`src/rtl/uart_program_loader.sv`:
```
`timescale 1ns/1ps
// UART (8N1) boot loader: receives a length-prefixed little-endian image, writes it to instruction
// ROM and releases the CPU reset once complete. Define LOADER_CHECKSUM_EN for a trailing sum byte.
module uart_program_loader #(
  parameter int CLK_PER_BIT = 868,
  parameter int ADDR_WIDTH  = 10
) (
  input  logic                  clk,
  input  logic                  reset_n,
  input  logic                  uart_rx,
  output logic                  rom_wren,
  output logic [ADDR_WIDTH-1:0] rom_address,
  output logic [31:0]           rom_write_data,
  output logic                  cpu_reset_n,
  output logic                  load_done,
  output logic                  load_error
);

  localparam int CW = (CLK_PER_BIT > 1) ? $clog2(CLK_PER_BIT) : 1;
  localparam logic [CW-1:0] BIT_LAST  = CW'(CLK_PER_BIT - 1);
  localparam logic [CW-1:0] HALF_LAST = CW'(CLK_PER_BIT / 2 - 1);
  localparam logic [32:0]   DEPTH     = 33'(1) << ADDR_WIDTH;

  localparam logic [1:0] RX_IDLE  = 2'd0;
  localparam logic [1:0] RX_START = 2'd1;
  localparam logic [1:0] RX_DATA  = 2'd2;
  localparam logic [1:0] RX_STOP  = 2'd3;

  localparam logic [2:0] ST_RX_LEN = 3'd0;
  localparam logic [2:0] ST_LOAD   = 3'd1;
  localparam logic [2:0] ST_DONE   = 3'd2;
  localparam logic [2:0] ST_ERROR  = 3'd3;
`ifdef LOADER_CHECKSUM_EN
  localparam logic [2:0] ST_CHECKSUM = 3'd4;
  localparam logic [2:0] ST_AFTER    = ST_CHECKSUM;
`else
  localparam logic [2:0] ST_AFTER    = ST_DONE;
`endif

  // Reset asserts asynchronously but releases on a clock edge.
  logic [1:0] r_rst_sync;
  logic       w_rst_n;

  always_ff @(posedge clk or negedge reset_n) begin
    if (!reset_n) r_rst_sync <= 2'b00;
    else          r_rst_sync <= {r_rst_sync[0], 1'b1};
  end
  assign w_rst_n = r_rst_sync[1];

  logic [1:0]    r_rx_sync;
  logic          w_rx;
  logic [1:0]    r_rx_state;
  logic [CW-1:0] r_bit_cnt;
  logic [2:0]    r_bit_idx;
  logic [7:0]    r_rx_shift;
  logic          r_rx_valid;
  logic          r_rx_ferr;

  assign w_rx = r_rx_sync[1];

  always_ff @(posedge clk or negedge w_rst_n) begin
    if (!w_rst_n) begin
      r_rx_sync  <= 2'b11;
      r_rx_state <= RX_IDLE;
      r_bit_cnt  <= '0;
      r_bit_idx  <= '0;
      r_rx_shift <= '0;
      r_rx_valid <= 1'b0;
      r_rx_ferr  <= 1'b0;
    end else begin
      r_rx_sync  <= {r_rx_sync[0], uart_rx};
      r_rx_valid <= 1'b0;
      r_rx_ferr  <= 1'b0;
      case (r_rx_state)
        RX_IDLE: begin
          if (!w_rx) begin
            r_rx_state <= RX_START;
            r_bit_cnt  <= '0;
          end
        end
        RX_START: begin
          if (r_bit_cnt == HALF_LAST) begin
            r_bit_cnt  <= '0;
            r_bit_idx  <= '0;
            // A start bit that is high again by mid-bit was only a glitch.
            r_rx_state <= w_rx ? RX_IDLE : RX_DATA;
          end else begin
            r_bit_cnt <= r_bit_cnt + CW'(1);
          end
        end
        RX_DATA: begin
          if (r_bit_cnt == BIT_LAST) begin
            r_bit_cnt  <= '0;
            r_rx_shift <= {w_rx, r_rx_shift[7:1]};
            r_bit_idx  <= r_bit_idx + 3'd1;
            if (r_bit_idx == 3'd7) r_rx_state <= RX_STOP;
          end else begin
            r_bit_cnt <= r_bit_cnt + CW'(1);
          end
        end
        default: begin
          if (r_bit_cnt == BIT_LAST) begin
            r_rx_valid <= w_rx;
            r_rx_ferr  <= !w_rx;
            r_rx_state <= RX_IDLE;
          end else begin
            r_bit_cnt <= r_bit_cnt + CW'(1);
          end
        end
      endcase
    end
  end

  logic [2:0]            r_state;
  logic [1:0]            r_byte_cnt;
  logic [23:0]           r_len_buf;
  logic [23:0]           r_word_buf;
  logic [ADDR_WIDTH-1:0] r_word_idx;
  logic [ADDR_WIDTH-1:0] r_last_idx;
  logic                  r_wren;
  logic [ADDR_WIDTH-1:0] r_waddr;
  logic [31:0]           r_wdata;
  logic                  r_cpu_rst_n;
  logic [31:0]           w_len_full;
`ifdef LOADER_CHECKSUM_EN
  logic [7:0]            r_sum;
`endif

  assign w_len_full = {r_rx_shift, r_len_buf};

  always_ff @(posedge clk or negedge w_rst_n) begin
    if (!w_rst_n) begin
      r_state     <= ST_RX_LEN;
      r_byte_cnt  <= '0;
      r_len_buf   <= '0;
      r_word_buf  <= '0;
      r_word_idx  <= '0;
      r_last_idx  <= '0;
      r_wren      <= 1'b0;
      r_waddr     <= '0;
      r_wdata     <= '0;
      r_cpu_rst_n <= 1'b0;
`ifdef LOADER_CHECKSUM_EN
      r_sum       <= '0;
`endif
    end else begin
      r_wren <= 1'b0;
      case (r_state)
        ST_RX_LEN: begin
          if (r_rx_ferr) begin
            r_state <= ST_ERROR;
          end else if (r_rx_valid) begin
            r_len_buf  <= {r_rx_shift, r_len_buf[23:8]};
            r_byte_cnt <= r_byte_cnt + 2'd1;
`ifdef LOADER_CHECKSUM_EN
            r_sum      <= r_sum + r_rx_shift;
`endif
            if (r_byte_cnt == 2'd3) begin
              r_last_idx <= ADDR_WIDTH'(w_len_full - 32'd1);
              if ({1'b0, w_len_full} > DEPTH) r_state <= ST_ERROR;
              else if (w_len_full == 32'd0)   r_state <= ST_AFTER;
              else                            r_state <= ST_LOAD;
            end
          end
        end
        ST_LOAD: begin
          if (r_rx_ferr) begin
            r_state <= ST_ERROR;
          end else if (r_rx_valid) begin
            r_word_buf <= {r_rx_shift, r_word_buf[23:8]};
            r_byte_cnt <= r_byte_cnt + 2'd1;
`ifdef LOADER_CHECKSUM_EN
            r_sum      <= r_sum + r_rx_shift;
`endif
            if (r_byte_cnt == 2'd3) begin
              r_wren     <= 1'b1;
              r_waddr    <= r_word_idx;
              r_wdata    <= {r_rx_shift, r_word_buf};
              r_word_idx <= r_word_idx + ADDR_WIDTH'(1);
              if (r_word_idx == r_last_idx) r_state <= ST_AFTER;
            end
          end
        end
`ifdef LOADER_CHECKSUM_EN
        ST_CHECKSUM: begin
          if (r_rx_ferr)       r_state <= ST_ERROR;
          else if (r_rx_valid) r_state <= (r_rx_shift == r_sum) ? ST_DONE : ST_ERROR;
        end
`endif
        ST_DONE:  r_cpu_rst_n <= 1'b1;
        ST_ERROR: r_cpu_rst_n <= 1'b0;
        default:  r_state     <= ST_ERROR;
      endcase
    end
  end

  assign rom_wren       = r_wren;
  assign rom_address    = r_waddr;
  assign rom_write_data = r_wdata;
  assign cpu_reset_n    = r_cpu_rst_n;
  assign load_done      = (r_state == ST_DONE);
  assign load_error     = (r_state == ST_ERROR);

endmodule

```
`config.mk`:
```
export PLATFORM = asap7
export DESIGN_NAME = uart_program_loader
export DESIGN_NICKNAME = d
export VERILOG_FILES = /design/src/rtl/uart_program_loader.sv
export SDC_FILE = /design/constraint.sdc
export NUM_CORES = 1
export LEC_CHECK = 0
export ABC_AREA = 1
export ABC_CLOCK_PERIOD_IN_PS = 560
export BUFFER_PORTS_ARGS = -buffer_cell BUFx3_ASAP7_75t_R
export CORE_MARGIN = 2
export CORE_UTILIZATION = 52
export CORNER = BC
export DETAILED_ROUTE_END_ITERATION = 16
export PLACE_DENSITY = 0.72
export SETUP_SLACK_MARGIN = 15.0
export SLEW_MARGIN = 30
export SYNTH_ARGS = -nofsm -noshare
export SYNTH_HDL_FRONTEND = slang
export SYNTH_SLANG_ARGS = --single-unit
export TNS_END_PERCENT = 1
```
`constraint.sdc`:
```
# times in ps, capacitances in fF
create_clock -name clk -period 560 [get_ports clk]
set_input_delay 112 -clock clk [delete_from_list [all_inputs] [get_ports clk]]
set_output_delay 112 -clock clk [all_outputs]
set_load 5 [all_outputs]
```
==> impl_metrics.tcl, run 1 <==
set metrics [dict create \
    status "complete, no violations" \
    cts_tree "done" \
    path_class "reg2out" \
    clock_path_buffers 2 \
    vias 6236 \
    worstMarginPinSlew_ps 195 \
    drv_slew 0 \
    synthArstFlopShare_pct 100 \
    endpoint_kind "primary output" \
    initial_core_util_pct 53.3 \
    worstSetupStartpointType "register" \
    synth_top_cell_by_area "DFFASRHQNx1" \
    crit_chain "INVx1, NOR2x1, BUFx3" \
    multi_input_area_um2 42.9 \
    clock_latency_ps 63 \
    path_buf_inv 2 \
    place_congestion 0.532 \
    syn_avg_cell_area_um2 0.148 \
    synth_area_leaders "DFFASRHQNx1 (51%), AO21x1 (8.4%), NOR2x1 (8.4%)" \
    syn_to_final_growth_pct 15.0 \
    grt_first_pass_wirelength_um 2840 \
    place_area_um2 118 \
    worstPathRequired_ps 448 \
    die_h_um 18.3 \
    synth-simple-area-share_pct 21.8 \
    synth.top_cell.area_share_pct 51.5 \
    clock_sinks 145 \
    seq_area_frac_synth_pct 51.5 \
    wl_per_cell_um 1.62 \
    clkSlewWorstSetupHoldPaths_ps 13 \
    layout_setup_ws_ps 208 \
    ctsHoldBuffers 0 \
    via_per_inst 6.08 \
    total_power_w 0.000600 \
    nets 911 \
    synth_comb_area_leader "simple AND/OR/NAND/NOR gates" \
    dr.first_iter.drc_count 175 \
    ant_nets 0 \
    peakVddDrop_v 0.00158 \
    first_pass_iters 4 \
    synth_compound_area_share_pct 14.7 \
    crit_fanout 31 \
    drc_errors 0 \
    coreArea_um2 200 \
    yosys.area_share.adder_pct 0 \
    finalWirelength_um 1670 \
    p_leak_nw 60.4 \
    cts-buffers-inserted 17 \
    ys_warn_count 1 \
    drive_gt1_share_pct 17.6 \
    dr_wl_m4_um 110 \
    antenna-diode-count 0 \
    hp-class "reg2reg" \
    cp.arrival_ps 240 \
    cts.repair.resized 0 \
    placementRows 52 \
    io_buffer_count 48 \
    wl_m2_um 706 \
    dieArea_um2 336 \
    finalCritPeriodShare_pct 62.9 \
    ios 49 \
    grt_usage_pct 6.30 \
    place_ws_ps 242 \
    ys.flop_type "DFFASRHQNx1" \
    cpPeakStageDelay_ps 78 \
    reg2regPathDepth 4 \
    cp_top_family "buffers and inverters" \
    die_width_um 18.3 \
    min_path_cells 1 \
    setup_violations 0 \
    max_freq_ghz 2.84 \
    dr_wl_m3_um 818 \
    hold_viol 0 \
    synth_xor_xnor_area_share_pct 3.61 \
    overflow 0 \
    relSlewSlack_pct 39.2 \
    rsz0062_at_grt "false" \
    fillerInstances 1033 \
    regArea_um2 55.0 \
    dp_hpwl_um 1220 \
    synth_cells 719 \
    synthesis.area_um2 107 \
    grt_max_degree 84 \
    power.density_nw_per_um2 4890 \
    cts_setup_buffers 0 \
    finish.utilization_pct 61.3 \
    synth_seq_cells 145 \
    cp.depth 3 \
    ys_types 37 \
    slowest_stage "INVx1" \
    root_buffer "BUFx4" \
    cap_violations 0 \
    clock_skew_ps 4.58 \
    grt_pass1_vias 5742 \
    tns_ps 0 \
    htree_levels 4 \
    fin_crit_ps 352 \
    final_area_um2 123 \
]
==> registers in the layout, summed over array words and instances, names as in the netlist <==
name and count:
cpu_reset_n 1, r_bit_cnt 10, r_bit_idx 3, r_byte_cnt 2, r_last_idx 10, r_len_buf 24, r_rst_sync 2, r_rx_ferr 1
r_rx_shift 8, r_rx_state 2, r_rx_sync 2, r_rx_valid 1, r_state 2, r_word_buf 24, r_word_idx 10, rom_address 10
rom_wren 1, rom_write_data 32
==> cells in the final DEF, fill, tap and decap left out, types with 2 or more instances in the layout <==
master and n:
XOR2x2 13, AO21x1 102, INVx5 9, INVx4 3
NAND2x2 5, OAI21x1 16, BUFx10 16, NOR2x2 6
AOI21x1 21, NOR3x1 8, DFFASRHQNx1 145, NAND3x1 9
INVx1 118, OAI22x1 2, INVx3 4, TIEHIx1 146
AND3x1 34, OA21x2 13, AND2x4 2, OR3x1 2
NAND2x1 48, BUFx16f 2, XNOR2x2 11, AOI22x1 3
AND3x4 2, NOR2x1 102, AND2x2 11, BUFx3 50
INVx2 5, OR2x2 4
==> routing by layer <==
| metal | share of wire (%) | track usage, % |
|---|---|---|
| M6 | 0 | 0 |
| M2 | 42 | 15.3 |
| M3 | 49 | 12.2 |
| M5 | 1.8 | 1.65 |
| M7 | 0 | 0 |
| M4 | 6.6 | 1.74 |
==> worst paths after layout <==
kind / start / endpoint / slack (ps)
min in group asynchronous: reset_n / r_rst_sync[1] / 39
worst max-delay path: r_state[0] / load_done / 208
max in group asynchronous: r_rst_sync[1] / rom_address[3] / 368
worst max register to register: r_state[1] / r_word_idx[4] / 234
worst min-delay path: r_rx_sync[0] / r_rx_sync[1] / 29
worst min register to register: r_rx_sync[0] / r_rx_sync[1] / 29
==> worst reg2reg max path: stages, from the launching register on <==
cell	delay, ps
DFFASRHQNx1	65
AND3x1	84
AND3x4	86
AND3x1	57
OA21x2	19
==> report_power, final <==
group	total (W)	switching, W	internal (W)	leakage [nW]
clock network	0.000364	0.000170	0.000194	4.35
logic	0.0000199	0.0000174	0.00000248	41.5
registers	0.000216	0.000000360	0.000216	14.6
total	0.000600	0.000188	0.000413	60.4
==> layout make-up <==
class	instances	area share, %
clock inverters	13	0.997
clock buffers	19	2.94
multi-input cells	420	34.9
repair buffers	52	4.08
well taps	104	2.47
flip-flops and latches	145	44.8
inverters	126	4.64
tie cells	146	5.20
==> cells by family (layout without fill, tap and decap cells) <==
group,count (synthesis),count (layout)
simple gates,236,236
buf+inv,153,210
compound gates,160,160
other cells,1,146
flops,145,145
xor+xnor,24,24
==> cells in the mapped netlist, types with 2 or more instances <==
library cell / instances
NOR2x2: 6
AND2x4: 2
NAND2x2: 5
OA21x2: 13
BUFx12f: 4
DFFASRHQNx1: 145
NAND2x1: 48
OR3x1: 2
XNOR2x2: 11
NOR2x1: 102
AOI22x1: 3
AND3x1: 34
AND2x2: 11
INVx1: 119
BUFx3: 6
BUFx6f: 5
AO21x1: 102
AND3x4: 2
BUFx2: 11
OAI22x1: 2
OAI21x1: 16
NAND3x1: 9
INVx2: 5
NOR3x1: 8
AOI21x1: 21
OR2x2: 4
XOR2x2: 13
==> per-stage QoR <==
stage               cells  hold WS, ps
detailed placement    993         31.6
CTS                  1025         29.3
global route         1025         30.7
global placement      991         31.0
finish               1025         28.7
floorplan             864         30.8
(Power assumes the default switching activity.)
==> run 2, diff against run 1 <==
ABC_CLOCK_PERIOD_IN_PS = 310   (was 560)
PLACE_DENSITY = 0.75   (was 0.72)
clock period = 310 ps   (was 560 ps; I/O delays follow)
==> impl_metrics.tcl, run 2 (synthesis gave the netlist of run 1 again) <==
set metrics [dict create \
    status "complete, no violations" \
    endpoint "load_done" \
    multi_input_area_um2 42.9 \
    seqPwrFrac_pct 34.9 \
    worstSetupStartpointType "register" \
    cp.arrival_ps 214 \
    die_width_um 18.3 \
    p_sw_share_pct 30.5 \
    endpoint_kind "primary output" \
    clock_sinks 145 \
    power.density_nw_per_um2 9020 \
    reg2regPathDepth 5 \
    grt_max_degree 104 \
    crit_fanout 26 \
    cts.repair.resized 0 \
    via_per_inst 6.06 \
    peakVddDrop_v 0.00414 \
    use_m3_pct 12.1 \
    tns_ps 0 \
    p_leak_nw 61.0 \
    max_freq_ghz 3.63 \
    place_ws_ps 73.0 \
    antenna-diode-count 0 \
    clock_latency_ps 63 \
    htree_levels 4 \
    clock_skew_ps 4.55 \
    p_comb_share_pct 3.0 \
    path_class "reg2out" \
    rr_startpoint "r_state[1]" \
    layout_setup_ws_ps 34.3 \
    final_area_um2 124 \
    place_congestion 0.543 \
    relSlewSlack_pct 21.4 \
    vias 6258 \
    place_area_um2 118 \
    worstMarginPinSlew_ps 251 \
    final_common_cell "TIEHIx1" \
    first_pass_iters 3 \
    drive_gt1_share_pct 18.2 \
    regArea_um2 55.0 \
    cts_tree "done" \
    power.internal_w 0.000777 \
    drc_errors 0 \
    syn_to_final_growth_pct 16.1 \
    finalWirelength_um 1640 \
    cts-buffers-inserted 17 \
    initial_core_util_pct 53.3 \
    nets 918 \
    largest_reg_flops 32 \
    wl_per_cell_um 1.58 \
    cap_violations 0 \
    dieArea_um2 336 \
    clock_path_buffers 2 \
    r2r-end "r_word_buf[12]" \
    hold_viol 0 \
    coreArea_um2 200 \
    grt_first_pass_wirelength_um 2730 \
    finalCritPeriodShare_pct 88.9 \
    startpoint "r_state[0]" \
    worstPathRequired_ps 248 \
    fin_crit_ps 276 \
    p_switching_w 0.000340 \
    grt_util_m4_pct 1.69 \
    ctsHoldBuffers 3 \
    drv_slew 0 \
    ant_nets 0 \
    clkSlewWorstSetupHoldPaths_ps 13 \
    root_buffer "BUFx4" \
    cts_setup_buffers 0 \
    dp_hpwl_um 1180 \
    busiest_layer "M2" \
    rsz0062_at_grt "false" \
    rrSetupSlack_ps 69 \
    setup_violations 0 \
    ios 49 \
    grt_pass1_vias 5688 \
    grtUsagem2_pct 14.3 \
    placed_cells 997 \
    dr.first_iter.drc_count 151 \
    fillerInstances 1039 \
    hp-class "in2reg" \
    mostFrequentLayoutCells "TIEHIx1 (146), DFFASRHQNx1 (145), INVx1 (118)" \
    instances_no_fill 1032 \
    overflow 0 \
    placementRows 52 \
    total_power_w 0.00112 \
    clock_power_share_pct 62.0 \
    io_buffer_count 48 \
    die_h_um 18.3 \
    grt_usage_pct 6.06 \
]
run 2: per-stage QoR:
stage               hold WS, ps  util (%)
global placement           31.2      58.9
finish                     8.96      61.9
floorplan                  30.8         -
detailed placement         31.7      58.9
CTS                        7.46      61.9
global route               6.27      61.9
run 2: how the worst min path moves through the flow:
| stage | startpoint | endpoint | slack (ps) | depth (start not counted) |
|---|---|---|---|---|
| finish | uart_rx | r_rx_sync[0] | 9 | 2 |
| global route | uart_rx | r_rx_sync[0] | 6 | 2 |
| CTS | uart_rx | r_rx_sync[0] | 7 | 2 |
| detailed placement | r_rst_sync[0] | r_rst_sync[1] | 32 | 1 |
| global placement | r_rst_sync[0] | r_rst_sync[1] | 31 | 1 |
| floorplan | r_rst_sync[0] | r_rst_sync[1] | 31 | 1 |
run 2: final cells by class:
cell class | count | share of cell area, %
clock buffers | 21 | 3.25
well taps | 104 | 2.45
repair buffers | 59 | 4.22
tie cells | 146 | 5.15
inverters | 126 | 4.60
multi-input cells | 420 | 34.6
flip-flops and latches | 145 | 44.4
clock inverters | 11 | 1.39
run 2: per-layer routing:
metal  wire length, um  vias up
M4                 110       39
M2                 662     3497
M7                   0        -
M1                   -     2484
M3                 832      238
M5                  29        0
M6                   0        0
run 2: critical path, stage by stage (launching register included):
cell and delay [ps]:
DFFASRHQNx1 48, INVx1 27, BUFx3 35, NOR2x1 17, BUFx3 21
run 2: power groups by stage:
stage               clock [W]  sequential [W]  combinational (W)
floorplan                   0        0.000400          0.0000280
global placement            0        0.000400          0.0000323
detailed placement          0        0.000400          0.0000325
CTS                  0.000698        0.000391          0.0000333
global route         0.000723        0.000390          0.0000370
finish               0.000693        0.000390          0.0000338
